--- src/rtl/operand_bank_arbiter_pkg.sv ---
// operand_bank_arbiter_pkg: shared operand-queue indices, types and default
// arbiter configuration for the VRF bank read-port arbiter.
package operand_bank_arbiter_pkg;

    localparam int unsigned NrOperandQueues = 9;
    localparam int unsigned DefQueueDepth   = 5;
    localparam int unsigned DefAddrWidth    = 8;
    localparam int unsigned ElenWidth       = 64;

    function automatic int unsigned idx_width(input int unsigned n);
        return (n > 1) ? $clog2(n) : 1;
    endfunction

    typedef logic [idx_width(NrOperandQueues)-1:0] opq_idx_t;
    typedef logic [$clog2(DefQueueDepth + 1)-1:0]  credit_t;
    typedef logic [ElenWidth-1:0]                  elen_t;

    typedef enum opq_idx_t {
        AluA, AluB, MulFPUA, MulFPUB, MulFPUC, StA, SlideAddrGenA, MaskB, MaskM
    } opq_e;

    // ALU and MFPU operand fetches sit on the critical issue path
    localparam logic [NrOperandQueues-1:0] DefHiPrioMask = NrOperandQueues'(
        (1 << AluA) | (1 << AluB) | (1 << MulFPUA) | (1 << MulFPUB) | (1 << MulFPUC));

endpackage

--- src/rtl/operand_bank_arbiter_rr_pick.sv ---
// operand_bank_arbiter_rr_pick: combinational round-robin picker; searches upward
// from ptr with wrap-around and returns a one-hot grant.
module operand_bank_arbiter_rr_pick #(
    parameter int unsigned N  = 9,
    parameter int unsigned PW = (N > 1) ? $clog2(N) : 1
) (
    input  logic [N-1:0]  req,
    input  logic [PW-1:0] ptr,
    output logic [N-1:0]  gnt,
    output logic          valid
);

    logic [N-1:0] upper, pool;

    // requests at or above the pointer take precedence; otherwise wrap to the bottom
    assign upper = req & ~((N'(1) << ptr) - N'(1));
    assign pool  = (upper != '0) ? upper : req;
    assign gnt   = pool & (~pool + N'(1));
    assign valid = req != '0;

endmodule

--- src/rtl/operand_bank_arbiter.sv ---
// operand_bank_arbiter: credit-based two-class round-robin arbiter sharing one VRF bank
// read port among the operand queues. Define OPBANK_STARVE_EN to add starvation promotion.
module operand_bank_arbiter
    import operand_bank_arbiter_pkg::*;
#(
    parameter int unsigned      NrReq       = NrOperandQueues,
    parameter int unsigned      QueueDepth  = DefQueueDepth,
    parameter logic [NrReq-1:0] HiPrioMask  = DefHiPrioMask,
    parameter int unsigned      ReadLatency = 1,
    parameter int unsigned      AddrWidth   = DefAddrWidth,
    parameter int unsigned      StarveLimit = 16,
    localparam int unsigned     CW          = $clog2(QueueDepth + 1),
    localparam int unsigned     IW          = idx_width(NrReq)
) (
    input  logic                       clk_i,
    input  logic                       rst_ni,
    input  logic [NrReq-1:0]           req_i,
    input  logic [NrReq*AddrWidth-1:0] req_addr_i,
    output logic [NrReq-1:0]           gnt_o,
    output logic                       vrf_req_o,
    output logic [AddrWidth-1:0]       vrf_addr_o,
    input  logic [ElenWidth-1:0]       vrf_rdata_i,
    output logic [ElenWidth-1:0]       operand_o,
    output logic [NrReq-1:0]           operand_valid_o,
    input  logic [NrReq-1:0]           queue_pop_i,
    output logic [NrReq*CW-1:0]        credit_o
);

    logic [NrReq-1:0] elig, hi_req, lo_req, hi_gnt, lo_gnt;
    logic             hi_valid, lo_valid, hi_win;
    logic [IW-1:0]    hi_ptr, lo_ptr, win, win_next;
    logic             tag_v   [ReadLatency];
    logic [IW-1:0]    tag_idx [ReadLatency];

    if (ReadLatency < 1 || ReadLatency > 2 || StarveLimit < 1) begin : g_bad_cfg
        $error("operand_bank_arbiter: ReadLatency must be 1 or 2 and StarveLimit nonzero");
    end

    for (genvar i = 0; i < NrReq; i++) begin : g_req
        logic [CW-1:0] credit;
        logic          pop;
        // a pop into an already empty queue would overflow the credit count
        assign pop     = queue_pop_i[i] && (credit != CW'(QueueDepth));
        assign elig[i] = req_i[i] && (credit != '0);
        always_ff @(posedge clk_i or negedge rst_ni) begin
            if (!rst_ni) credit <= CW'(QueueDepth);
            else if (gnt_o[i] && !pop) credit <= credit - CW'(1);
            else if (pop && !gnt_o[i]) credit <= credit + CW'(1);
        end
        assign credit_o[i*CW +: CW] = credit;
        assign operand_valid_o[i]   = tag_v[ReadLatency-1] && (tag_idx[ReadLatency-1] == IW'(i));
        a_no_pop_when_full: assert property (@(posedge clk_i) disable iff (!rst_ni)
            !(queue_pop_i[i] && credit == CW'(QueueDepth)));
    end

    assign hi_req = elig & HiPrioMask;
    assign lo_req = elig & ~HiPrioMask;

    operand_bank_arbiter_rr_pick #(.N(NrReq)) i_hi_pick (
        .req(hi_req), .ptr(hi_ptr), .gnt(hi_gnt), .valid(hi_valid)
    );

    operand_bank_arbiter_rr_pick #(.N(NrReq)) i_lo_pick (
        .req(lo_req), .ptr(lo_ptr), .gnt(lo_gnt), .valid(lo_valid)
    );

`ifdef OPBANK_STARVE_EN
    localparam int unsigned SW = $clog2(StarveLimit + 1);
    logic [NrReq-1:0] starved, starve_gnt;
    for (genvar i = 0; i < NrReq; i++) begin : g_starve
        if (HiPrioMask[i]) begin : g_hi
            assign starved[i] = 1'b0;
        end else begin : g_lo
            logic [SW-1:0] wait_cnt;
            always_ff @(posedge clk_i or negedge rst_ni) begin
                if (!rst_ni) wait_cnt <= '0;
                else if (gnt_o[i]) wait_cnt <= '0;
                else if (elig[i] && wait_cnt != SW'(StarveLimit)) wait_cnt <= wait_cnt + SW'(1);
            end
            assign starved[i] = elig[i] && (wait_cnt == SW'(StarveLimit));
        end
    end
    // promoted requesters outrank the regular high class, lowest index first
    assign starve_gnt = starved & (~starved + NrReq'(1));
    assign gnt_o      = (starved != '0) ? starve_gnt : hi_valid ? hi_gnt : lo_gnt;
    assign hi_win     = (starved != '0) || hi_valid;
`else
    assign gnt_o  = hi_valid ? hi_gnt : lo_gnt;
    assign hi_win = hi_valid;
`endif

    assign vrf_req_o = hi_valid || lo_valid;

    always_comb begin
        win        = '0;
        vrf_addr_o = '0;
        for (int i = 0; i < NrReq; i++) begin
            if (gnt_o[i]) begin
                win        = IW'(i);
                vrf_addr_o = req_addr_i[i*AddrWidth +: AddrWidth];
            end
        end
    end

    assign win_next  = (win == IW'(NrReq - 1)) ? '0 : win + IW'(1);
    assign operand_o = tag_v[ReadLatency-1] ? vrf_rdata_i : '0;

    always_ff @(posedge clk_i or negedge rst_ni) begin
        if (!rst_ni) begin
            hi_ptr <= '0;
            lo_ptr <= '0;
        end else if (vrf_req_o) begin
            if (hi_win) hi_ptr <= win_next;
            else lo_ptr <= win_next;
        end
    end

    // tag chain mirrors the bank pipeline so data lands in the queue that asked for it
    always_ff @(posedge clk_i or negedge rst_ni) begin
        if (!rst_ni) begin
            for (int s = 0; s < ReadLatency; s++) begin
                tag_v[s]   <= 1'b0;
                tag_idx[s] <= '0;
            end
        end else begin
            tag_v[0]   <= vrf_req_o;
            tag_idx[0] <= win;
            for (int s = 1; s < ReadLatency; s++) begin
                tag_v[s]   <= tag_v[s-1];
                tag_idx[s] <= tag_idx[s-1];
            end
        end
    end

endmodule
--- config.mk ---
export PLATFORM = asap7
export DESIGN_NAME = operand_bank_arbiter
export DESIGN_NICKNAME = d
export VERILOG_FILES = /design/src/rtl/operand_bank_arbiter_pkg.sv /design/src/rtl/operand_bank_arbiter_rr_pick.sv /design/src/rtl/operand_bank_arbiter.sv
export SDC_FILE = /design/constraint.sdc
export NUM_CORES = 1
export LEC_CHECK = 0
export BUFFER_PORTS_ARGS = -buffer_cell BUFx2_ASAP7_75t_R
export CAP_MARGIN = 20
export CORE_MARGIN = 1
export CORE_UTILIZATION = 53
export CORNER = BC
export DETAILED_ROUTE_END_ITERATION = 8
export PLACE_DENSITY_LB_ADDON = 0.08
export SLEW_MARGIN = 10
export SYNTH_ARGS = -nofsm -noshare
export SYNTH_HDL_FRONTEND = slang
export SYNTH_HIERARCHICAL = 1
export SYNTH_MINIMUM_KEEP_SIZE = 0
export SYNTH_SLANG_ARGS = --single-unit
--- constraint.sdc ---
# times in ps, capacitances in fF
create_clock -name clk_i -period 840 [get_ports clk_i]
set_clock_uncertainty 15 [all_clocks]
set_input_delay 168 -clock clk_i [delete_from_list [all_inputs] [get_ports clk_i]]
set_output_delay 168 -clock clk_i [all_outputs]
set_load 3 [all_outputs]
==> impl_metrics.csv, run 1 <==
group,metric,value,unit
run_status,status,"completed",
clocking,cts_setup_buffers,0,
sta,finalSetupTns,0,ps
floorplanning,core_area,136,um^2
sta,grt_setup_unrepaired,"no",
critical_path,endpoint_kind,"output pin",
floorplanning,initial_core_util,0.538,
synth,ys_warn_count,34,
synth,synth-main-ff-cell,"DFFASRHQNx1",
routing,ant_nets,0,
routing,wl_m3,908,um
place,io_buffers,273,
routing,dr.pass1.iters,5,
layout,area_delta_synth_final,31.7,%
layout,design_area,96.5,um^2
layout,finalCoreUtilization,0.709,
critical_path,arrival,502,ps
critical_path,worst-setup-path-type,"primary input to output pin",
routing,via_per_inst,6.75,
floorplanning,chipHeight,13.8,um
routing,routed_wl,1990,um
global_route,grt_overflow,0,
routing,via_count,7130,
synth,avgSynthCellArea,0.113,um^2
layout,drive_gt1_frac,0.526,
floorplanning,dieArea,189,um^2
place,hpwl,1680,um
sta,worstMarginPinSlew,178,ps
clocking,path_clk_slew,19,ps
clocking,clockRootBuffer,"BUFx4",
layout,antenna_cells,0,
layout,fillerInstances,833,
sta,max_freq,1460,MHz
layout,mostFrequentLayoutCell,"BUFx2",
floorplanning,die_w,13.8,um
routing,drc_errors,0,
synth,yosysSeqAreaShare,0.207,
synth,syn_area,73.2,um^2
floorplanning,pin_count,274,
synth,synthArstFlopShare,1.00,
power_and_ir_drop,power_density,10100,nW/um^2
routing,drt_iter0_markers,190,
power_and_ir_drop,vdd_drop_max,2.66,mV
synth,synth-seq-cells,40,
layout,final_nets,1125,
clocking,cts_tree,"built",
place,gp_congestion,0.588,
synth,synthCells,648,
sta,setup_viol,0,
sta,hold_violations,0,
clocking,cts-htree-levels,2,
place,placed_cell_area,95.4,um^2
sta,slew_headroom,0.445,
global_route,grt_max_degree,46,
clocking,cts_hold_buf,0,
run,drv_cap,0,
critical_path,critPathRequiredTime,657,ps
routing,wl_m4,260,um
critical_path,cp-start-kind,"primary input",
routing,wire_per_inst,1.89,um
sta,period_share,0.815,
layout,mostFrequentLayoutCells,"273 x BUFx2, 91 x AND2x2, 83 x INVx1",
synth,synthDistinctLibCells,43,
floorplanning,placementRows,43,
global_route,grt_pass1_vias,6577,
power_and_ir_drop,leakagePower,59.1,nW
worst_hold_path,hp-class,"register to register",
sta,period_minus_slack,685,ps
clocking,cts_buffers,5,
clocking,clk_latency,44,ps
global_route,grt_usage,0.125,
clocking,cts.sinks,40,
clocking,clockBufferDepth,2,
sta,finalMaxSlewViolations,0,
clocking,cts_resized,0,
routing,m2_length,655,um
global_route,grt_pass1_wl,3120,um
critical_path,worstPathMaxFanout,22,
[area by class of cell]
class,count,area [um^2],area share
multi-input cells,477,50.1,0.519
repair buffers,275,20.1,0.208
flip-flops and latches,40,15.2,0.157
inverters,89,3.99,0.0414
tie cells,81,3.54,0.0367
well taps,86,2.51,0.0260
clock buffers,7,0.977,0.0101
clock inverters,1,0.102,0.00106
[per-stage QoR]
| stage | total power, mW | setup WS (ps) | hold WS, ps | instances |
|---|---|---|---|---|
| 2_1_floorplan | 0.807 | 216 | 21.2 | 727 |
| 3_3_place_gp | 0.910 | 160 | 23.5 | 1048 |
| 3_5_place_dp | 0.912 | 157 | 23.4 | 1048 |
| 4_1_cts | 0.971 | 157 | 23.8 | 1056 |
| 5_1_grt | 1.01 | 143 | 25.1 | 1056 |
| 6_report | 0.974 | 155 | 23.4 | 1056 |
[Yosys cell counts (all sizes together) (7+ instances only)]
cell        n  share of area
OAI22      10          0.020
DFFASRHQN  40           0.21
AND4        7          0.010
AND2       91           0.11
OA211      36          0.057
AND3       31          0.037
INV        89          0.055
OA21       41          0.057
NOR2       22          0.028
AOI21      15          0.024
OR3        24          0.030
OA22       14          0.028
AO21       81          0.098
BUF        40          0.053
AO221      15          0.030
NAND2      21          0.025
XNOR2      18          0.039
OAI21      16          0.025
[flip-flops by register name (all words and copies together) (netlist names)]
signal,count
hi_ptr,4
lo_ptr,4
tag_idx,4
g_req.credit,27
tag_v,1
[report_power, final]
group | switching (mW) | total (mW) | internal [mW]
logic | 0.372 | 0.750 | 0.378
registers | 0.0429 | 0.166 | 0.124
clock network | 0.0266 | 0.0578 | 0.0313
total | 0.441 | 0.974 | 0.533
[kinds of logic after synthesis]
| family | Yosys count | share of synthesized area |
|---|---|---|
| AND/OR/NAND/NOR | 212 | 0.265 |
| flip-flops | 40 | 0.207 |
| other | 2 | 0.00119 |
| AO/OA/AOI/OAI | 246 | 0.377 |
| buffers and inverters | 129 | 0.108 |
| XOR/XNOR | 19 | 0.0416 |
[path summary, 6_finish.rpt]
kind | start | to | slack [ps] | cells past startpoint
worst max-delay path | req_i[4] | vrf_addr_o[0] | 155 | 13
worst min-delay path | hi_ptr[1]$_DFFE_PN0P_ | hi_ptr[1]$_DFFE_PN0P_ | 23 | 1
worst max register to register | g_req[4].credit[1]$_DFFE_PN0P_ | g_req[8].credit[2]$_DFFE_PN1P_ | 382 | 12
worst min register to register | hi_ptr[1]$_DFFE_PN0P_ | hi_ptr[1]$_DFFE_PN0P_ | 23 | 1
max in group asynchronous | rst_ni | g_req[2].credit[2]$_DFFE_PN1P_ | 598 | 1
min in group asynchronous | rst_ni | g_req[7].credit[1]$_DFFE_PN0P_ | 133 | 1
[critical path, stage by stage]
cell	delay (ps)
BUFx2	10
OA21x2	21
OR2x4	23
OR3x1	12
OR3x1	52
BUFx3	43
OA21x2	42
INVx2	25
AO21x1	21
OA22x2	18
OA211x2	26
AO21x1	17
BUFx2	18
[per-layer routing]
metal / vias up / track usage / share of wire
M5: 0 / 0.0603 / 0.085
M3: 576 / 0.247 / 0.46
M2: 3548 / 0.261 / 0.33
M4: 182 / 0.0483 / 0.13
M1: 2824 / - / -
M7: - / 0 / 0
M6: 0 / 0 / 0
Power figures use the tool's default switching activity.
==> inputs of run 2 (changes only) <==
--- a/config.mk
+++ b/config.mk
@@ -8,7 +8,7 @@
 export BUFFER_PORTS_ARGS = -buffer_cell BUFx2_ASAP7_75t_R
 export CAP_MARGIN = 20
 export CORE_MARGIN = 1
-export CORE_UTILIZATION = 53
+export CORE_UTILIZATION = 49
 export CORNER = BC
 export DETAILED_ROUTE_END_ITERATION = 8
 export PLACE_DENSITY_LB_ADDON = 0.08
==> constraint.sdc (replaced) <==
# times in ps, capacitances in fF
create_clock -name clk_i -period 645 [get_ports clk_i]
set_clock_uncertainty 15 [all_clocks]
set_input_delay 129 -clock clk_i [delete_from_list [all_inputs] [get_ports clk_i]]
set_output_delay 129 -clock clk_i [all_outputs]
set_load 3 [all_outputs]
==> run 2 against run 1 <==
  * Clock-buffer cell count is 2 lower
  * Sequential cell count stayed put
  * Utilization is 4.1 points lower
  * Non-clock buffer count is 2 higher
  * Cell count is 0.38% higher
  * Critical path type unchanged
==> impl_metrics.csv, run 2 (synthesized netlist as in run 1, its figures left out) <==
group,metric,value,unit
floorplanning,chipHeight,14.2,um
sta,period_minus_slack,585,ps
clocking,path_clk_slew,19,ps
critical_path,arrival,441,ps
critical_path,worstPathMaxFanout,14,
layout,fin_cells,1060,
sta,hold_violations,0,
critical_path,worst-setup-path-type,"primary input to output pin",
floorplanning,core_area,144,um^2
routing,via_per_inst,6.60,
worst_hold_path,hp-class,"register to register",
sta,finalMaxSlewViolations,0,
place,place_inst,1052,
floorplanning,initial_core_util,0.507,
clocking,cts-htree-levels,2,
worst_hold_path,hold_depth,1,
power_and_ir_drop,fin_total_pwr,1.25,mW
place,pre_cts_slack,63.6,ps
global_route,grt_pass1_wl,3080,um
routing,dr.pass1.iters,4,
critical_path,critPathRequiredTime,501,ps
clocking,clockBufferDepth,2,
layout,final_nets,1127,
sta,max_freq,1710,MHz
power_and_ir_drop,power_density,13000,nW/um^2
place,io_buffers,273,
power_and_ir_drop,pwr-share-clk,0.046,
clocking,cts.sinks,40,
global_route,grt_overflow,0,
clocking,clockRootBuffer,"BUFx4",
run_status,status,"completed",
layout,mostFrequentLayoutCell,"BUFx2",
layout,drive_gt1_frac,0.527,
critical_path,cp-start-kind,"primary input",
sta,period_share,0.907,
routing,via_count,7001,
floorplanning,pin_count,274,
critical_path,endpoint_kind,"output pin",
clocking,cts_hold_buf,0,
power_and_ir_drop,seqPwrFrac,0.174,
sta,worst_slack,60.0,ps
routing,wire_per_inst,1.90,um
power_and_ir_drop,p_comb_frac,0.780,
clocking,cts_setup_buffers,0,
layout,fillerInstances,893,
critical_path,reg2reg_depth,13,
power_and_ir_drop,swShare,0.460,
layout,largest_reg_flops,27,
global_route,grt_pass1_vias,6500,
place,placed_cell_area,95.7,um^2
power_and_ir_drop,p_int,0.675,mW
clocking,cts_resized,0,
clocking,cts_tree,"built",
layout,area_delta_synth_final,31.7,%
routing,routed_wl,2010,um
power_and_ir_drop,switching_power,0.575,mW
layout,antenna_cells,0,
clocking,clk_latency,45,ps
floorplanning,placementRows,44,
place,gp_congestion,0.587,
run,drv_cap,0,
floorplanning,dieArea,202,um^2
critical_path,reg2reg_setup_slack,214,ps
routing,ant_nets,0,
power_and_ir_drop,leakagePower,59.2,nW
place,hpwl,1690,um
sta,grt_setup_unrepaired,"no",
layout,design_area,96.4,um^2
layout,top_register,"g_req.credit",
power_and_ir_drop,vdd_drop_max,2.84,mV
routing,drt_iter0_markers,215,
sta,finalSetupTns,0,ps
sta,worstMarginPinSlew,172,ps
sta,slew_headroom,0.463,
sta,setup_viol,0,
floorplanning,die_w,14.2,um
global_route,grt_usage,0.119,
global_route,grt_max_degree,48,
routing,drc_errors,0,
layout,mostFrequentLayoutCells,"273 x BUFx2, 91 x AND2x2, 83 x INVx1",
clocking,cts_buffers,5,
-- run 2: power by group through the flow --
stage          clock network (mW)  registers [mW]  logic [mW]
6_report                   0.0575           0.217       0.976
5_1_grt                    0.0616           0.221        1.02
4_1_cts                    0.0583           0.217       0.971
3_5_place_dp                    0           0.220       0.968
3_3_place_gp                    0           0.219       0.966
2_1_floorplan                   0           0.212       0.838
-- run 2: layout make-up --
| cell class | instances | area (um^2) | area share |
|---|---|---|---|
| clock buffers | 5 | 0.510 | 0.00529 |
| clock inverters | 3 | 0.262 | 0.00272 |
| well taps | 88 | 2.57 | 0.0266 |
| repair buffers | 277 | 20.3 | 0.211 |
| flip-flops and latches | 40 | 15.2 | 0.157 |
| tie cells | 81 | 3.54 | 0.0367 |
| inverters | 89 | 3.99 | 0.0414 |
| multi-input cells | 477 | 50.1 | 0.519 |
-- run 2: per-layer routing --
layer / vias up / routed length (um) / global-route usage
M7: - / 0 / 0
M6: 0 / 0 / 0
M4: 168 / 251 / 0.0491
M3: 510 / 889 / 0.226
M2: 3495 / 691 / 0.252
M5: 0 / 181 / 0.0571
M1: 2828 / - / -
-- run 2: final timing paths --
kind	endpoint	start
max	vrf_addr_o[2]	req_i[6]
min	lo_ptr[0]$_DFFE_PN0P_	lo_ptr[0]$_DFFE_PN0P_
max reg2reg	hi_ptr[1]$_DFFE_PN0P_	hi_ptr[1]$_DFFE_PN0P_
min reg2reg	lo_ptr[0]$_DFFE_PN0P_	lo_ptr[0]$_DFFE_PN0P_
max in group asynchronous	g_req[1].credit[2]$_DFFE_PN1P_	rst_ni
min in group asynchronous	g_req[7].credit[1]$_DFFE_PN0P_	rst_ni
-- run 2: metrics by stage --
step / hold slack (ps) / utilization
after floorplan: 21.2 / -
after global placement: 23.2 / 0.663
after detailed placement: 23.9 / 0.663
after CTS: 24.0 / 0.668
after global routing: 24.8 / 0.668
final: 23.7 / 0.668
-- run 2: critical path, cell delays in order --
cell,delay (ps)
BUFx2,10
OA21x2,23
INVx1,16
AOI211x1,12
AO21x2,24
NOR2x2,20
OA21x2,23
AND4x2,14
INVx1,6
OA21x2,33
INVx2,25
AO21x1,21
OA22x2,18
OA211x2,27
AO21x1,17
BUFx2,17
==> inputs of run 3 (changes only) <==
--- a/config.mk
+++ b/config.mk
@@ -7,8 +7,8 @@
 export LEC_CHECK = 0
 export BUFFER_PORTS_ARGS = -buffer_cell BUFx2_ASAP7_75t_R
 export CAP_MARGIN = 20
-export CORE_MARGIN = 1
-export CORE_UTILIZATION = 49
+export CORE_MARGIN = 1.2
+export CORE_UTILIZATION = 45
 export CORNER = BC
 export DETAILED_ROUTE_END_ITERATION = 8
 export PLACE_DENSITY_LB_ADDON = 0.08
==> run 3 against run 2 <==
  * Combinational power about the same
  * Global-route usage decreased by 1.1 points
  * Sequential cell count stayed put
  * Sequential power barely moved
  * First-iteration DRC count shrank 20%
  * Die area grew 14%
  * Hold slack hardly changed
==> impl_metrics.csv, run 3 (synthesized netlist as in run 1, its figures left out) <==
group,metric,value,unit
run_status,status,"completed",
routing,wire_per_inst,2.01,um
critical_path,critPathRequiredTime,501,ps
layout,mostFrequentLayoutCell,"BUFx2",
sta,worstMarginPinSlew,183,ps
clocking,path_clk_slew,17,ps
critical_path,worst-setup-path-type,"primary input to output pin",
critical_path,path_buf_inv,5,
place,io_buffers,273,
critical_path,cpPeakStageDelay,32,ps
global_route,grt_overflow,0,
floorplanning,pin_count,274,
power_and_ir_drop,power_density,13000,nW/um^2
routing,drt_iter0_markers,171,
layout,largest_reg_flops,27,
clocking,cts_hold_buf,0,
critical_path,endpoint_kind,"output pin",
floorplanning,die_w,15.2,um
floorplanning,initial_core_util,0.465,
critical_path,worstPathMaxFanout,14,
sta,setup_viol,0,
layout,design_area,96.7,um^2
sta,finalMaxSlewViolations,0,
sta,finalSetupTns,0,ps
routing,ant_nets,0,
routing,via_per_inst,6.64,
sta,hold_violations,0,
layout,area_delta_synth_final,32.0,%
layout,drive_gt1_frac,0.527,
clocking,cts_buffers,5,
global_route,grt_pass1_wl,3210,um
layout,top_register,"g_req.credit",
clocking,cts_tree,"built",
sta,slew_headroom,0.427,
floorplanning,dieArea,230,um^2
critical_path,worst_path_max_delay_cell,"OA21x2",
floorplanning,core_area,158,um^2
power_and_ir_drop,vdd_drop_max,3.03,mV
layout,fillerInstances,995,
critical_path,arrival,441,ps
place,hpwl,1790,um
critical_path,cp-start-kind,"primary input",
routing,drc_errors,0,
routing,m2_length,749,um
global_route,grt_usage,0.108,
routing,routed_wl,2140,um
clocking,cts_resized,0,
clocking,cts-htree-levels,2,
critical_path,critical-path-top-delay-family,"compound AO/OA/AOI/OAI gates",
sta,period_minus_slack,585,ps
run,drv_cap,0,
layout,mostFrequentLayoutCells,"273 x BUFx2, 91 x AND2x2, 83 x INVx1",
clocking,clk_latency,45,ps
critical_path,worstPathCellList,"BUFx2 > OA21x2 > INVx1 > AOI211x1 > AO21x2 > NOR2x2 > OA21x2 > AND4x2 > INVx1 > OA21x2 > INVx2 > AO21x1 > OA22x2 > OA211x2 > AO21x1 > BUFx2",
global_route,grt_pass1_vias,6384,
clocking,cts_setup_buffers,0,
clocking,clockBufferDepth,2,
worst_hold_path,hold_depth,1,
global_route,grt_max_degree,51,
layout,final_nets,1127,
sta,period_share,0.906,
critical_path,cp_num_cells,16,
critical_path,cpMostUsedCell,"OA21x2",
routing,wl_m4,253,um
clocking,clockRootBuffer,"BUFx4",
layout,multiInputGateArea,50.1,um^2
sta,grt_setup_unrepaired,"no",
worst_hold_path,hp-class,"register to register",
place,gp_congestion,0.577,
layout,seqCellArea,15.2,um^2
floorplanning,chipHeight,15.2,um
sta,holdWs,23.7,ps
power_and_ir_drop,leakagePower,59.2,nW
sta,max_freq,1710,MHz
routing,wl_m3,936,um
layout,antenna_cells,0,
clocking,cts.sinks,40,
place,placed_cell_area,95.7,um^2
routing,via_count,7061,
floorplanning,placementRows,46,
routing,dr.pass1.iters,4,
critical_path,reg2reg_depth,13,
run 3: metal layers:
metal / vias to the layer above / share of wire / track usage
M7: - / 0 / 0
M5: 0 / 0.093 / 0.0578
M1: 2828 / - / -
M4: 176 / 0.12 / 0.0433
M6: 0 / 0 / 0
M3: 542 / 0.44 / 0.201
M2: 3515 / 0.35 / 0.230
run 3: final cells by class:
class,instances,share of cell area
multi-input combinational,477,0.518
timing repair buffer,277,0.210
sequential,40,0.157
inverter,89,0.0413
tap,92,0.0278
clock inverter,1,0.000754
tie,81,0.0367
clock buffer,7,0.00890
run 3: per-stage QoR:
stage                     setup WS (ps)   util  instances  total power [mW]
after floorplan                    98.6      -        727              1.05
after global placement             64.4  0.607       1056              1.19
after detailed placement           63.5  0.607       1056              1.19
after CTS                          63.1  0.613       1064              1.26
after global routing               49.0  0.613       1064              1.31
final                              60.4  0.613       1064              1.26
run 3: worst paths after layout:
kind	startpoint	endpoint	slack (ps)
min reg2reg	lo_ptr[3]$_DFFE_PN0P_	lo_ptr[3]$_DFFE_PN0P_	24
max in group asynchronous	rst_ni	g_req[4].credit[0]$_DFFE_PN1P_	441
max	req_i[6]	vrf_addr_o[6]	60
min in group asynchronous	rst_ni	g_req[7].credit[1]$_DFFE_PN0P_	90
max reg2reg	hi_ptr[1]$_DFFE_PN0P_	lo_ptr[1]$_DFFE_PN0P_	215
min	lo_ptr[3]$_DFFE_PN0P_	lo_ptr[3]$_DFFE_PN0P_	24
run 3: power by group:
group | internal, mW | leakage (nW) | total [mW] | switching, mW
Sequential | 0.161 | 4.71 | 0.217 | 0.0559
Combinational | 0.493 | 53.7 | 0.978 | 0.485
Clock | 0.0333 | 0.734 | 0.0659 | 0.0326
